File: config.mk
export PLATFORM = asap7
export DESIGN_NAME = cronos_ctrl
export DESIGN_NICKNAME = d
export VERILOG_FILES = /design/src/rtl/cronos_pkg.sv /design/src/rtl/cronos_debounce.sv /design/src/rtl/cronos_ctrl.sv
export SDC_FILE = /design/constraint.sdc
export NUM_CORES = 1
export LEC_CHECK = 0
export BUFFER_PORTS_ARGS = -buffer_cell BUFx2_ASAP7_75t_R
export CORE_MARGIN = 1
export CORE_UTILIZATION = 60
export CORNER = BC
export CTS_BUF_LIST = BUFx8_ASAP7_75t_R
export CTS_CLUSTER_DIAMETER = 30
export DETAILED_ROUTE_END_ITERATION = 7
export HOLD_SLACK_MARGIN = 8.0
export PLACE_DENSITY = 0.8
export REMOVE_ABC_BUFFERS = 1
export SLEW_MARGIN = 20
export SYNTH_ARGS = -nofsm -noshare
export SYNTH_HDL_FRONTEND = slang
export SYNTH_SLANG_ARGS = --single-unit
File: constraint.sdc
# times in ps, capacitances in fF
create_clock -name osc_clk -period 230 [get_ports osc_clk]
set_input_delay 11.5 -clock osc_clk [delete_from_list [all_inputs] [get_ports osc_clk]]
set_output_delay 11.5 -clock osc_clk [all_outputs]
set_load 0.5 [all_outputs]
File: src/rtl/cronos_pkg.sv
`default_nettype none
// ----------------------------------------------------------------------------
// cronos_pkg : shared state encoding and default timing for cronos_ctrl
// Revision   : 1.0
// ----------------------------------------------------------------------------
package cronos_pkg;

  typedef enum logic [1:0] {
    IDLE = 2'd0,
    RUN  = 2'd1,
    LAP  = 2'd2,
    STOP = 2'd3
  } ctrl_state_t;

  // 100 Hz count tick from a 100 MHz oscillator
  localparam int unsigned CRONOS_CLK_DIV    = 1_000_000;
  localparam int unsigned CRONOS_DEB_CYCLES = 16;

endpackage
`default_nettype wire

File: src/rtl/cronos_debounce.sv
`default_nettype none
// ----------------------------------------------------------------------------
// cronos_debounce : 2-FF synchronizer, stable-sample filter and press pulse
// Revision        : 1.0
// ----------------------------------------------------------------------------
module cronos_debounce
  import cronos_pkg::*;
#(
  parameter int unsigned DEB_CYCLES = CRONOS_DEB_CYCLES
) (
  input  logic osc_clk,
  input  logic reset,
  input  logic btn_raw,
  output logic press
);

  localparam int unsigned CW = $clog2(DEB_CYCLES + 1);
  localparam logic [CW-1:0] CNT_LAST = CW'(DEB_CYCLES - 1);

  logic          sync1_q;
  logic          sync2_q;
  logic          level_q;
  logic          level_prev_q;
  logic [CW-1:0] cnt_q;

  always_ff @(posedge osc_clk) begin
    if (reset) begin
      sync1_q      <= 1'b0;
      sync2_q      <= 1'b0;
      level_q      <= 1'b0;
      level_prev_q <= 1'b0;
      cnt_q        <= '0;
    end else begin
      sync1_q      <= btn_raw;
      sync2_q      <= sync1_q;
      level_prev_q <= level_q;
      // a sample agreeing with the current level breaks the run
      if (sync2_q == level_q) begin
        cnt_q <= '0;
      end else if (cnt_q == CNT_LAST) begin
        level_q <= sync2_q;
        cnt_q   <= '0;
      end else begin
        cnt_q <= cnt_q + 1'b1;
      end
    end
  end

  assign press = level_q & ~level_prev_q;

endmodule
`default_nettype wire

File: src/rtl/cronos_ctrl.sv
`default_nettype none
// ----------------------------------------------------------------------------
// cronos_ctrl : stopwatch run-control FSM, count prescaler and button cleanup
// Revision    : 1.0
// ----------------------------------------------------------------------------
module cronos_ctrl
  import cronos_pkg::*;
#(
  parameter int unsigned CLK_DIV    = CRONOS_CLK_DIV,
  parameter int unsigned DEB_CYCLES = CRONOS_DEB_CYCLES
) (
  input  logic       osc_clk,
  input  logic       reset,
  input  logic       btn_ss,
  input  logic       btn_lc,
  output logic       cnt_tick,
  output logic       cnt_clr,
  output logic       disp_hold,
  output logic       running,
  output logic [1:0] state_o
);

  localparam int unsigned PW = $clog2(CLK_DIV);
  localparam logic [PW-1:0] PRESC_LAST = PW'(CLK_DIV - 1);

  logic ss_press;
  logic lc_press;

  cronos_debounce #(.DEB_CYCLES(DEB_CYCLES)) u_deb_ss (
    .osc_clk (osc_clk),
    .reset   (reset),
    .btn_raw (btn_ss),
    .press   (ss_press)
  );

  cronos_debounce #(.DEB_CYCLES(DEB_CYCLES)) u_deb_lc (
    .osc_clk (osc_clk),
    .reset   (reset),
    .btn_raw (btn_lc),
    .press   (lc_press)
  );

  ctrl_state_t   state_q, state_d;
  logic          clr_q, clr_d;
  logic [PW-1:0] presc_q, presc_d;

  always_ff @(posedge osc_clk) begin
    if (reset) begin
      state_q <= IDLE;
      clr_q   <= 1'b0;
      presc_q <= '0;
    end else begin
      state_q <= state_d;
      clr_q   <= clr_d;
      presc_q <= presc_d;
    end
  end

  // start/stop has priority: a coincident lap/clear press is dropped
  always_comb begin
    state_d = state_q;
    clr_d   = 1'b0;
    case (state_q)
      IDLE: begin
        if (ss_press)      state_d = RUN;
        else if (lc_press) clr_d   = 1'b1;
      end
      RUN: begin
        if (ss_press)      state_d = STOP;
        else if (lc_press) state_d = LAP;
      end
      LAP: begin
        if (ss_press)      state_d = STOP;
        else if (lc_press) state_d = RUN;
      end
      STOP: begin
        if (ss_press) begin
          state_d = RUN;
        end else if (lc_press) begin
          state_d = IDLE;
          clr_d   = 1'b1;
        end
      end
      default: state_d = IDLE;
    endcase
  end

  assign running   = (state_q == RUN) || (state_q == LAP);
  assign disp_hold = (state_q == LAP);
  assign state_o   = state_q;
  assign cnt_clr   = clr_q;
  assign cnt_tick  = running && (presc_q == PRESC_LAST);

  // STOP freezes the fraction so a resume continues mid-period
  always_comb begin
    presc_d = presc_q;
    if (state_d == IDLE) begin
      presc_d = '0;
    end else if (running) begin
      presc_d = (presc_q == PRESC_LAST) ? '0 : presc_q + 1'b1;
    end
  end

endmodule
`default_nettype wire

File: asap7_excerpts/config.mk
# Some lines of asap7/config.mk
# The design's config.mk overrides what is set with ?=.
export DONT_USE_CELLS          = *x1p*_ASAP7* *xp*_ASAP7*
export DONT_USE_CELLS          += SDF* ICG*
export MIN_ROUTING_LAYER       ?= M2
export MIN_CLK_ROUTING_LAYER   ?= M4
export MAX_ROUTING_LAYER       ?= M7
File: asap7_excerpts/tech.lef
# Some lines of asap7/lef/asap7_tech_1x_201209.lef
LAYER M2
  TYPE ROUTING ;
  DIRECTION HORIZONTAL ;
  WIDTH 0.018 ;
  PITCH 0.045 0.036 ;
END M2
LAYER M3
  TYPE ROUTING ;
  DIRECTION VERTICAL ;
  PITCH 0.036 ;
  WIDTH 0.018 ;
END M3
LAYER M4
  TYPE ROUTING ;
  DIRECTION HORIZONTAL ;
  PITCH 0.048 ;
  WIDTH 0.024 ;
END M4
LAYER M5
  TYPE ROUTING ;
  DIRECTION VERTICAL ;
  PITCH 0.048 ;
  WIDTH 0.024 ;
END M5
LAYER M6
  TYPE ROUTING ;
  DIRECTION HORIZONTAL ;
  PITCH 0.064 ;
  WIDTH 0.032 ;
END M6
LAYER M7
  TYPE ROUTING ;
  DIRECTION VERTICAL ;
  PITCH 0.064 ;
  WIDTH 0.032 ;
  TYPE ROUTING ;
  DIRECTION VERTICAL ;
END M7
# Some lines of asap7/lef/asap7sc7p5t_28_R_1x_220121a.lef
SITE asap7sc7p5t
  CLASS CORE ;
  SIZE 0.054 BY 0.270 ;
END asap7sc7p5t
File: asap7_excerpts/setRC.tcl
# Some lines of asap7/setRC.tcl
# kohm/um and fF/um, for estimates until the routed wires are extracted.
set_layer_rc -layer M2 -resistance 4.62311E-02 -capacitance 1.84542E-01
set_layer_rc -layer M3 -resistance 3.63251E-02 -capacitance 1.53955E-01
set_layer_rc -layer M4 -resistance 2.03083E-02 -capacitance 1.89434E-01
set_layer_rc -layer M5 -resistance 1.93005E-02 -capacitance 1.71593E-01
set_layer_rc -layer M6 -resistance 1.18619E-02 -capacitance 1.76146E-01
set_layer_rc -layer M7 -resistance 1.25311E-02 -capacitance 1.47030E-01
set_wire_rc -signal -resistance 3.23151E-02 -capacitance 1.73323E-01
set_wire_rc -clock -resistance 5.13971E-02 -capacitance 1.44549E-01
File: asap7_excerpts/cells.lib
/* An excerpt, not the whole library; the values are those that the flow read. It holds, for a
   selection of cell families, the type with the most total area after synthesis of run 1. It also
   covers part of the worst setup path after layout of run 1. Delay tables are given for some arcs
   of that path, cut to the rows and columns near its slews and loads. Of an arc's conditions, only
   those that set its delay on the path are kept. All files have the units and conditions of the
   first. Everything else is left out. */
/* asap7/lib/NLDM/asap7sc7p5t_SIMPLE_RVT_FF_nldm_211120.lib.gz */
library (asap7sc7p5t_SIMPLE_RVT_FF_nldm_250407) {
  delay_model : table_lookup;
  capacitive_load_unit (1,ff);
  leakage_power_unit : "1pW";
  time_unit : "1ps";
  voltage_unit : "1V";
  nom_temperature : 0;
  nom_voltage : 0.77;
  operating_conditions (FF_0.77_0) {
    process : 1;
    temperature : 0;
    voltage : 0.77;
  }
  lu_table_template (delay_template_7x7) {
    variable_1 : input_net_transition;
    variable_2 : total_output_net_capacitance;
  }
  cell (AND2x2_ASAP7_75t_R) {
    area : 0.08748;
    cell_leakage_power : 91.3895;
    leakage_power () {
      value : 91.3895;
    }
    pin (Y) {
      direction : output;
      function : "(A * B)";
      timing () {
        related_pin : "B";
        timing_sense : positive_unate;
        timing_type : combinational;
        cell_rise (delay_template_7x7) {
          index_1 ("5, 10");
          index_2 ("1.44, 2.88");
          values ( \
            "14.5526, 17.064", \
            "16.0074, 18.5079" \
          );
        }
      }
    }
    pin (A) {
      direction : input;
      capacitance : 0.565527;
      rise_capacitance : 0.565527;
      fall_capacitance : 0.554236;
    }
    pin (B) {
      direction : input;
      capacitance : 0.577011;
      rise_capacitance : 0.576139;
      fall_capacitance : 0.577011;
    }
  }
  cell (NAND2x1_ASAP7_75t_R) {
    area : 0.08748;
    cell_leakage_power : 73.0228;
    leakage_power () {
      value : 73.0228;
    }
    pin (Y) {
      direction : output;
      function : "(!A) + (!B)";
    }
    pin (A) {
      direction : input;
      capacitance : 1.07898;
      rise_capacitance : 1.07898;
      fall_capacitance : 1.04531;
    }
    pin (B) {
      direction : input;
      capacitance : 1.08055;
      rise_capacitance : 1.07894;
      fall_capacitance : 1.08055;
    }
  }
  cell (OR3x1_ASAP7_75t_R) {
    area : 0.08748;
    cell_leakage_power : 72.8067;
    leakage_power () {
      value : 72.8067;
    }
    pin (Y) {
      direction : output;
      function : "(A) + (B) + (C)";
    }
    pin (A) {
      direction : input;
      capacitance : 0.653695;
      rise_capacitance : 0.653695;
      fall_capacitance : 0.652467;
    }
    pin (B) {
      direction : input;
      capacitance : 0.613187;
      rise_capacitance : 0.60146;
      fall_capacitance : 0.613187;
    }
    pin (C) {
      direction : input;
      capacitance : 0.646268;
      rise_capacitance : 0.633163;
      fall_capacitance : 0.646268;
    }
  }
  cell (OR4x1_ASAP7_75t_R) {
    area : 0.10206;
    pin (Y) {
      direction : output;
      function : "(A) + (B) + (C) + (D)";
      timing () {
        related_pin : "C";
        timing_sense : positive_unate;
        timing_type : combinational;
        cell_fall (delay_template_7x7) {
          index_1 ("20, 40, 80");
          index_2 ("0.72, 1.44, 2.88, 5.76, 11.52, 23.04");
          values ( \
            "27.6714, 30.5369, 35.2469, 43.1719, 57.2928, 84.2386", \
            "30.6466, 33.6204, 38.3894, 46.3987, 60.5524, 87.5018", \
            "35.292, 38.3431, 43.2666, 51.441, 65.8672, 92.9728" \
          );
        }
      }
    }
    pin (A) {
      direction : input;
      capacitance : 0.65693;
      rise_capacitance : 0.65693;
      fall_capacitance : 0.65538;
    }
    pin (B) {
      direction : input;
      capacitance : 0.613645;
      rise_capacitance : 0.602144;
      fall_capacitance : 0.613645;
    }
    pin (C) {
      direction : input;
      capacitance : 0.612334;
      rise_capacitance : 0.599666;
      fall_capacitance : 0.612334;
    }
    pin (D) {
      direction : input;
      capacitance : 0.630443;
      rise_capacitance : 0.61667;
      fall_capacitance : 0.630443;
    }
  }
  cell (XNOR2x1_ASAP7_75t_R) {
    area : 0.17496;
    pin (Y) {
      direction : output;
      function : "(A * B) + (!A * !B)";
      timing () {
        related_pin : "B";
        timing_sense : positive_unate;
        timing_type : combinational;
        when : "A";
        cell_fall (delay_template_7x7) {
          index_1 ("20, 40, 80");
          index_2 ("1.44, 2.88, 5.76");
          values ( \
            "19.1772, 22.3421, 28.3124", \
            "23.4853, 26.6843, 32.6886", \
            "29.4802, 32.7527, 38.7506" \
          );
        }
      }
    }
    pin (A) {
      direction : input;
      capacitance : 1.68122;
      rise_capacitance : 1.63658;
      fall_capacitance : 1.68122;
    }
    pin (B) {
      direction : input;
      capacitance : 1.69924;
      rise_capacitance : 1.68495;
      fall_capacitance : 1.69924;
    }
  }
  cell (XOR2x2_ASAP7_75t_R) {
    area : 0.16038;
    cell_leakage_power : 157.72;
    leakage_power () {
      value : 157.72;
    }
    pin (Y) {
      direction : output;
      function : "(A * !B) + (!A * B)";
      timing () {
        related_pin : "B";
        timing_sense : non_unate;
        timing_type : combinational;
        cell_rise (delay_template_7x7) {
          index_1 ("5, 10, 20");
          index_2 ("1.44, 2.88, 5.76");
          values ( \
            "23.7563, 26.3745, 30.8549", \
            "25.3921, 28.0178, 32.4869", \
            "28.3523, 30.9757, 35.4471" \
          );
        }
      }
    }
    pin (A) {
      direction : input;
      capacitance : 0.995826;
      rise_capacitance : 0.918719;
      fall_capacitance : 0.995826;
    }
    pin (B) {
      direction : input;
      capacitance : 1.08174;
      rise_capacitance : 1.08174;
      fall_capacitance : 1.0752;
    }
  }
}
/* asap7/lib/NLDM/asap7sc7p5t_SEQ_RVT_FF_nldm_220123.lib */
library (asap7sc7p5t_SEQ_RVT_FF_nldm_220123) {
  lu_table_template (delay_template_7x7) {
    variable_1 : input_net_transition;
    variable_2 : total_output_net_capacitance;
  }
  cell (DFFHQNx1_ASAP7_75t_R) {
    area : 0.2916;
    leakage_power () {
      value : 150.698;
    }
    pin (QN) {
      direction : output;
      function : "IQN";
      timing () {
        related_pin : "CLK";
        timing_sense : non_unate;
        timing_type : rising_edge;
        cell_fall (delay_template_7x7) {
          index_1 ("10, 20, 40");
          index_2 ("2.88, 5.76");
          values ( \
            "43.095, 51.954", \
            "45.8049, 54.6668", \
            "49.7248, 58.5865" \
          );
        }
      }
    }
    pin (CLK) {
      direction : input;
      capacitance : 0.52201;
      rise_capacitance : 0.517449;
      fall_capacitance : 0.52201;
    }
    pin (D) {
      direction : input;
      capacitance : 0.62135;
      rise_capacitance : 0.62135;
      fall_capacitance : 0.619256;
    }
    ff (IQN,IQNN) {
      clocked_on : "CLK";
      next_state : "!D";
    }
  }
}
**Use of the excerpt's cells after synthesis of run 1**

Cells by type:

| library cell | count | area of all instances (um2) |
|---|---|---|
| DFFHQNx1 | 41 | 11.956 |
| XOR2x2 | 12 | 1.925 |
| AND2x2 | 20 | 1.750 |
| OR3x1 | 16 | 1.400 |
| OR4x1 | 10 | 1.021 |
| NAND2x1 | 11 | 0.962 |
| XNOR2x1 | 2 | 0.350 |
| types not in the excerpt (18) | 75 | 7.115 |
| all cells | 187 | 26.477 |

**Cell delays on the worst setup path of the routed design of run 1**

Extracted parasitics: loads include the wires, and delays are computed at the effective capacitance, not at the whole load.

- Kind: register to register
- Clock arrival at the launching flip-flop: 36.4 ps

Arcs:

| library cell | timing arc | edges | input wire delay (ps) | input slew (ps) | load capacitance (fF) | arc delay (ps) | output arrival (ps) |
|---|---|---|---|---|---|---|---|
| DFFHQNx1 | CLK -> QN | rise -> fall | 0.0 | 12.6 | 4.44 | 48.4 | 84.8 |
| XNOR2x1 | B -> Y | fall -> fall | 0.3 | 33.7 | 2.80 | 25.1 | 110.2 |
| OR4x1 | C -> Y | fall -> fall | 0.2 | 20.9 | 9.27 | 51.3 | 161.6 |
| OR4x1 | C -> Y | fall -> fall | 1.2 | 54.8 | 1.18 | 34.3 | 197.1 |
| XOR2x2 | B -> Y | fall -> rise | 0.1 | 13.1 | 0.75 | 25.0 | 222.2 |
| AND2x2 | B -> Y | rise -> rise | 0.1 | 7.1 | 0.74 | 13.9 | 236.2 |

- Arrival: 236.3 ps
- Data required time: 259.3 ps
- Path slack: 23.0 ps

==> impl_metrics.tcl, run 1 <==
set metrics [dict create \
    synthCells 187 \
    outcome "completed" \
    viasPerCell 6.42 \
    required_ps 259 \
    yosysTopAreaCell "DFFHQNx1" \
    layout_common_cells "DFFHQNx1, AND2x2, AND3x1" \
    ys_top_cells_by_area "DFFHQNx1, XOR2x2, AND2x2, AND3x1, OR3x1" \
    ys_seq_elements 41 \
    synth_xor_area_frac 0.0980 \
    route.detailed.drc 0 \
    synth_cell_types 25 \
    path_cells "XNOR2x1 > OR4x1 > OR4x1 > XOR2x2 > AND2x2" \
    peakVddDrop_uv 5290 \
    grt_usage 0.0691 \
    period_needed_ps 207 \
    yosysSeqAreaShare 0.452 \
    first_global_vias 1620 \
    ys_warn_count 1 \
    cap_violations 0 \
    whs_ps 9.44 \
    h-tree-depth 2 \
    syn-cell-area_sq_um 26.5 \
    rsz0062_at_grt "false" \
    crit_type "register to register" \
    p_int_uw 382 \
    synth-async-reset-ratio 0 \
    crit_path_frequent_cell "OR4x1" \
    num_vias 1664 \
    coreArea_sq_um 42.7 \
    syn_area_per_cell_sq_um 0.142 \
    cts_buffers 5 \
    path_clk_slew_ps 13 \
    ant_nets 0 \
    start_util 0.620 \
    io_pins 10 \
    mostFrequentLayoutCell "DFFHQNx1" \
    clockPowerShare 0.425 \
    wire_per_inst_um 1.54 \
    fillers 213 \
    p_seq_frac 0.554 \
    area_delta_synth_final_pct 14.9 \
    p_sw_frac 0.219 \
    finalSetupViolCount 0 \
    power.switching_uw 107 \
    finalNonFillerCells 259 \
    power_leakage_uw 0.0188 \
    cts_root_buffer "BUFx8" \
    die_y_um 8.64 \
    clkLatencyLatePin_ps 37 \
    first_pass_iters 3 \
    dp_hpwl_um 288 \
    clock_path_buffers 2 \
    place_area_sq_um 28.6 \
    path_max_fanout 9 \
    clock_sinks 41 \
    drt_iter0_drc 15 \
    hold_viol 0 \
    grt_max_degree 15 \
    power_density_mw_per_mm2 16100 \
    synth_top_area_frac 0.452 \
    slew_headroom 0.693 \
    drt_wl_total_um 398 \
    slew_viol_final 0 \
    die_w_um 8.64 \
    overflow 0 \
    port_buffers 9 \
    synth_compound_area_frac 0.0743 \
    start_kind "register" \
    synth_ff_type "DFFHQNx1" \
    cp_slowest_cell "OR4x1" \
    max_stage_delay_ps 51 \
    final_nets 214 \
    synth_adder_area_share 0 \
    final_area_sq_um 30.4 \
    synth_comb_area_leader "simple AND/OR/NAND/NOR gates" \
    rows 24 \
    dpl.cell_count 244 \
    tightest_slew_ps 98.3 \
    multi_input_area_sq_um 13.6 \
    cp.arrival_ps 236 \
    yosys.area_share.simple 0.342 \
    pwr-share-comb 0.021 \
    end_kind "register" \
    dieArea_sq_um 74.7 \
    diodes 0 \
    cts_tree "done" \
    skew_ps 1.75 \
    layout-drive-gt1-share 0.355 \
    finalCritPeriodShare 0.900 \
    fin_setup_tns_ps 0 \
    place_congestion 0.511 \
    grt_pass1_wl_um 669 \
    min_path_type "input port to register" \
    final-seq-area_sq_um 12.0 \
    fmax_mhz 4830 \
    postCtsSetupBuffers 0 \
]
## repair_timing
action,4_1_cts,5_1_grt
endpoints found under the hold margin,10,0
hold buffers,7,0
gates resized for setup,0,0
## worst max-delay path, delay by kind of cell (launching register included)
family / cells / cell delay [ps]
and+or+nand+nor: 3 / 99
DFF: 1 / 48
xor gates and xnor gates: 2 / 50
## layout make-up
cell class | count | area share
clock buffer | 5 | 0.0287
clock inverter | 3 | 0.0149
tap | 48 | 0.0460
sequential | 41 | 0.393
timing repair buffer | 21 | 0.0527
multi-input combinational | 129 | 0.448
inverter | 12 | 0.0172
## power by group through the flow
| stage | Sequential [uW] | Clock, uW | Combinational, uW |
|---|---|---|---|
| floorplan | 280 | 0 | 4.41 |
| global placement | 280 | 0 | 7.44 |
| detailed placement | 280 | 0 | 7.53 |
| CTS | 272 | 209 | 10.2 |
| global route | 271 | 217 | 10.7 |
| finish | 271 | 208 | 10.2 |
## worst paths after layout
path	from	endpoint	slack [ps]	cells after the start
min	btn_ss	u_deb_ss.sync1_q$_SDFF_PP0_	9	4
max reg2reg	state_o[0]$_SDFF_PP0_	presc_q[14]$_SDFFE_PP0P_	23	5
min reg2reg	u_deb_lc.sync1_q$_SDFF_PP0_	u_deb_lc.sync2_q$_SDFF_PP0_	33	1
max	state_o[0]$_SDFF_PP0_	presc_q[14]$_SDFFE_PP0P_	23	5
## logic make-up after synthesis
kind of cell	Yosys count
and+or+nand+nor	97
AOI/OAI and AO/OA	16
xor gates and xnor gates	16
DFF	41
buffers and inverters	17
## per-layer routing
| metal | global-route usage | wire, um |
|---|---|---|
| M4 | 0.0223 | 26 |
| M3 | 0.148 | 205 |
| M6 | 0 | 0 |
| M2 | 0.139 | 156 |
| M7 | 0 | 0 |
| M5 | 0.0239 | 9 |
## state kept, by name, summed over array words and instances (netlist names)
register and flops:
u_deb_ss.sync1_q 1, u_deb_ss.sync2_q 1, u_deb_ss.cnt_q 5, state_o 2, u_deb_lc.sync2_q 1, u_deb_lc.level_q 1, u_deb_ss.level_q 1, u_deb_ss.level_prev_q 1
presc_q 20, u_deb_lc.sync1_q 1, cnt_clr 1, u_deb_lc.level_prev_q 1, u_deb_lc.cnt_q 5
## synth_stat cells, types with 2 or more instances
master    count
DFFHQNx1     41
AND2x2       20
AND3x1       18
OR3x1        16
INVx1        12
XOR2x2       12
NAND2x1      11
OR4x1        10
NOR2x1        8
OAI21x1       7
OR2x2         6
BUFx2         4
OR5x1         4
AOI21x1       3
OA211x2       3
XNOR2x1       2
XNOR2x2       2
## per-stage QoR
step | setup WS, ps | utilization | power, uW
3_3_place_gp | 21.5 | 0.670 | 288
4_1_cts | 23.3 | 0.713 | 491
6_report | 23.0 | 0.713 | 490
3_5_place_dp | 18.9 | 0.670 | 288
5_1_grt | 18.7 | 0.713 | 499
2_1_floorplan | 11.8 | - | 284
Note: power is estimated with default switching activity, not from simulation.
==> run 2: changes to the inputs <==
Settings changed: CORE_UTILIZATION 60 to 35, PLACE_DENSITY 0.8 to unset.
==> run 2 against run 1 <==
Net effect: final cell count is 6.2% higher; sequential power hardly changed; global-route usage is 2.6 points lower; cell area is 2.3% higher; critical path type unchanged; critical endpoint unchanged.
==> impl_metrics.tcl, run 2 (synthesis results as in run 1) <==
set metrics [dict create \
    tightest_slew_ps 68.8 \
    grt_pass1_wl_um 624 \
    crit_path_frequent_cell "OR4x1" \
    start_kind "register" \
    power.switching_uw 120 \
    viasPerCell 5.87 \
    dp_hpwl_um 263 \
    worstPathBufferInverterCount 0 \
    h-tree-depth 2 \
    pwr-share-comb 0.020 \
    path_cells "OR3x1 > OR4x1 > OR4x1 > XOR2x2 > AND2x2" \
    die_y_um 10.7 \
    layout-drive-gt1-share 0.362 \
    cts_buffers 5 \
    drt_wl_total_um 368 \
    fmax_mhz 4770 \
    p_int_uw 388 \
    postLayoutCoreUtil 0.430 \
    path_depth 5 \
    route.detailed.drc 0 \
    wire_per_inst_um 1.34 \
    cp.arrival_ps 240 \
    die_w_um 10.7 \
    place_congestion 0.530 \
    cap_violations 0 \
    slew_headroom 0.785 \
    clock_sinks 41 \
    skew_ps 2.28 \
    p_sw_frac 0.237 \
    path_clk_slew_ps 15 \
    port_buffers 9 \
    grt_max_degree 17 \
    cts_resized 0 \
    rows 31 \
    clkLatencyLatePin_ps 37 \
    end_kind "register" \
    peakVddDrop_uv 3960 \
    top_regs "presc_q (20), u_deb_lc.cnt_q (5), u_deb_ss.cnt_q (5)" \
    diodes 0 \
    cp_top_family "simple AND/OR/NAND/NOR gates" \
    cts_tree "done" \
    area_delta_synth_final_pct 17.6 \
    outcome "completed" \
    first_pass_iters 4 \
    grt_usage 0.0430 \
    finalSetupViolCount 0 \
    fin_total_pwr_uw 508 \
    final_nets 216 \
    ant_nets 0 \
    largest_reg_flops 20 \
    required_ps 260 \
    period_needed_ps 210 \
    reg2reg_to "presc_q[14]$_SDFFE_PP0P_" \
    crit_type "register to register" \
    finalCritPeriodShare 0.911 \
    clock_path_buffers 2 \
    cp_slowest_cell "OR4x1" \
    reg2reg_depth 5 \
    slew_viol_final 0 \
    drt_iter0_drc 20 \
    rsz0062_at_grt "false" \
    max_stage_delay_ps 53 \
    min_path_type "input port to register" \
    clockPowerShare 0.446 \
    power_leakage_uw 0.0191 \
    start_util 0.366 \
    top_register "presc_q" \
    num_vias 1614 \
    crit_path_end "presc_q[14]$_SDFFE_PP0P_" \
    path_max_fanout 10 \
    overflow 0 \
    coreArea_sq_um 72.3 \
    r2r_start "presc_q[2]$_SDFFE_PP0P_" \
    hold_viol 0 \
    crit_start "presc_q[2]$_SDFFE_PP0P_" \
    power_density_mw_per_mm2 16300 \
    cts_root_buffer "BUFx8" \
    p_seq_frac 0.533 \
    dieArea_sq_um 114 \
    mostFrequentLayoutCell "DFFHQNx1" \
    fin_ws_ps 20.4 \
    layout_common_cells "DFFHQNx1, AND2x2, AND3x1" \
    whs_ps 14.6 \
    io_pins 10 \
    first_global_vias 1490 \
    ff2ff_setup_slack_ps 20 \
    dp_slack_ps 17.2 \
    fin_setup_tns_ps 0 \
]
run 2: cell count changes in the layout (fill, tap and decap cells not counted):
| cell | previous run | this run |
|---|---|---|
| BUFx3 | 5 | 6 |
| INVx6 | 0 | 2 |
| CKINVDCx5p33 | 1 | 0 |
| BUFx2 | 16 | 17 |
| INVx2 | 1 | 0 |
| INVx3 | 1 | 0 |
| CKINVDCx6p67 | 0 | 1 |
run 2: tightest hold or removal path: stages:
cell and delay, ps:
BUFx2 10, BUFx2 15, AO221x1 18, NOR2x1 9
run 2: worst min path at each step:
stage | to | slack (ps) | cells after the start | startpoint
2_1_floorplan | state_o[1]$_SDFF_PP0_ | 6 | 1 | reset
3_3_place_gp | u_deb_ss.sync1_q$_SDFF_PP0_ | 25 | 2 | btn_ss
3_5_place_dp | u_deb_ss.sync1_q$_SDFF_PP0_ | 25 | 2 | btn_ss
4_1_cts | presc_q[0]$_SDFFE_PP0P_ | 16 | 4 | reset
5_1_grt | presc_q[0]$_SDFFE_PP0P_ | 18 | 4 | reset
6_report | presc_q[0]$_SDFFE_PP0P_ | 15 | 4 | reset
run 2: power groups by stage:
stage	Sequential, uW	Clock, uW	Combinational, uW
after floorplan	280	0	4.41
after global placement	280	0	7.59
after detailed placement	280	0	7.56
after CTS	271	231	10.5
after global routing	271	238	10.9
final	271	227	10.4
run 2: metal layers:
metal  routed length, um  share of wire  global-route usage  up-vias
M1                     -              -                   -      684
M3                   170           0.46              0.0810       49
M7                     0              0                   0        -
M5                    11          0.030              0.0169        0
M4                    21          0.057              0.0169       13
M2                   165           0.45              0.0956      868
M6                     0              0                   0        0
run 2: timing repair:
action,CTS,global route
hold buffers,8,0
setup buffers,0,0
hold endpoints to repair,10,0
run 2: final cells by class:
class	instances	area [sq um]
fill	341	41.2
timing repair buffer	23	1.76
sequential	41	12.0
tap	62	1.81
clock inverter	3	0.583
clock buffer	5	0.875
multi-input combinational	129	13.6
inverter	12	0.525
run 2: stage by stage:
stage          cell area, sq um  instances
5_1_grt                    31.1        275
3_5_place_dp               29.1        259
6_report                   31.1        275
3_3_place_gp               29.1        259
4_1_cts                    31.1        275
2_1_floorplan              26.1        182
==> run 3: changes to the inputs <==
Settings changed: RECOVER_POWER set to 50.
==> run 3 against run 2 <==
Net effect: clock power about the same; largest power group unchanged; first-iteration DRC count stayed put; clock skew stayed put; non-clock buffer count did not move.
==> impl_metrics.tcl, run 3 (synthesis results as in run 1) <==
set metrics [dict create \
    outcome "completed" \
    max_stage_delay_ps 53 \
    layout-drive-gt1-share 0.362 \
    route.detailed.drc 0 \
    multi_input_area_sq_um 13.6 \
    cts_root_buffer "BUFx8" \
    finalSetupViolCount 0 \
    cap_violations 0 \
    start_kind "register" \
    fin_ws_ps 20.4 \
    end_kind "register" \
    dp_slack_ps 17.2 \
    power_leakage_uw 0.0190 \
    slew_headroom 0.785 \
    dp_hpwl_um 263 \
    grt.busiest_layer "M2" \
    hold_viol 0 \
    cp_slowest_cell "OR4x1" \
    reg2reg_depth 5 \
    m2_usage 0.0956 \
    fin_setup_tns_ps 0 \
    num_vias 1614 \
    clock_path_buffers 2 \
    grt_pass1_wl_um 624 \
    crit_path_frequent_cell "OR4x1" \
    cp_top_family "simple AND/OR/NAND/NOR gates" \
    gr-usage-m4 0.0169 \
    power_density_mw_per_mm2 16300 \
    final_nets 216 \
    dieArea_sq_um 114 \
    wire_per_inst_um 1.34 \
    hold_buffers 8 \
    io_pins 10 \
    tightest_slew_ps 68.8 \
    place_congestion 0.530 \
    cts_resized 0 \
    required_ps 260 \
    start_util 0.366 \
    min_path_type "input port to register" \
    worstPathBufferInverterCount 0 \
    postCtsSetupBuffers 0 \
    fin_total_pwr_uw 508 \
    die_w_um 10.7 \
    peakVddDrop_uv 3960 \
    cts_buffers 5 \
    grt_max_degree 17 \
    drt_wl_total_um 368 \
    clock_sinks 41 \
    ant_nets 0 \
    layout_common_cells "DFFHQNx1, AND2x2, BUFx2" \
    final-seq-area_sq_um 12.0 \
    path_depth 5 \
    worst_hold_path.num_cells 4 \
    area_delta_synth_final_pct 17.5 \
    rsz0062_at_grt "false" \
    place_area_sq_um 29.1 \
    port_buffers 9 \
    path_clk_slew_ps 15 \
    drt_iter0_drc 20 \
    first_global_vias 1490 \
    mostFrequentLayoutCell "DFFHQNx1" \
    first_pass_iters 4 \
    overflow 0 \
    cp.arrival_ps 240 \
    cts_tree "done" \
    whs_ps 14.6 \
    slew_viol_final 0 \
    clkLatencyLatePin_ps 37 \
    top_regs "presc_q (20), u_deb_lc.cnt_q (5), u_deb_ss.cnt_q (5)" \
    skew_ps 2.28 \
    rows 31 \
    h-tree-depth 2 \
    diodes 0 \
    coreArea_sq_um 72.3 \
    largest_reg_flops 20 \
    path_max_fanout 10 \
    path_cells "OR3x1 > OR4x1 > OR4x1 > XOR2x2 > AND2x2" \
    fmax_mhz 4770 \
    finalCritPeriodShare 0.911 \
    die_y_um 10.7 \
    viasPerCell 5.87 \
    grt_usage 0.0430 \
    final_area_sq_um 31.1 \
    top_register "presc_q" \
    fillers 343 \
    period_needed_ps 210 \
    use_m3 0.0810 \
    crit_type "register to register" \
]
[run 3: cell types whose count changed in the layout (fill, tap and decap cells not counted)]
cell / delta
BUFx2: +2
BUFx3: -2
[run 3: worst reg2reg max path, delay by kind of cell (launching register included)]
kind / cells / stage delay, ps
simple gates: 4 / 133
flops: 1 / 45
xor+xnor: 1 / 25
[run 3: final timing paths]
| kind | start | end | slack (ps) |
|---|---|---|---|
| min reg2reg | u_deb_ss.sync1_q$_SDFF_PP0_ | u_deb_ss.sync2_q$_SDFF_PP0_ | 33 |
| max reg2reg | presc_q[2]$_SDFFE_PP0P_ | presc_q[14]$_SDFFE_PP0P_ | 20 |
| max | presc_q[2]$_SDFFE_PP0P_ | presc_q[14]$_SDFFE_PP0P_ | 20 |
| min | reset | presc_q[0]$_SDFFE_PP0P_ | 15 |
[run 3: through the flow]
| stage | instances | util |
|---|---|---|
| global route | 275 | 0.430 |
| finish | 275 | 0.430 |
| CTS | 275 | 0.430 |
| floorplan | 182 | - |
| global placement | 259 | 0.402 |
| detailed placement | 259 | 0.402 |
[run 3: area by class of cell]
class / count / area share
inverters: 12 / 0.0169
repair buffers: 23 / 0.0558
clock inverters: 3 / 0.0188
flip-flops and latches: 41 / 0.384
multi-input cells: 129 / 0.438
well taps: 62 / 0.0581
clock buffers: 5 / 0.0281
[run 3: power breakdown]
group / switching (uW) / internal, uW
Clock: 114 / 112
Combinational: 4.63 / 5.75
Sequential: 1.19 / 270
[run 3: layer usage]
metal / wire length (um) / part of all wire
M4: 21 / 0.057
M3: 170 / 0.46
M5: 11 / 0.030
M7: 0 / 0
M6: 0 / 0
M2: 165 / 0.45
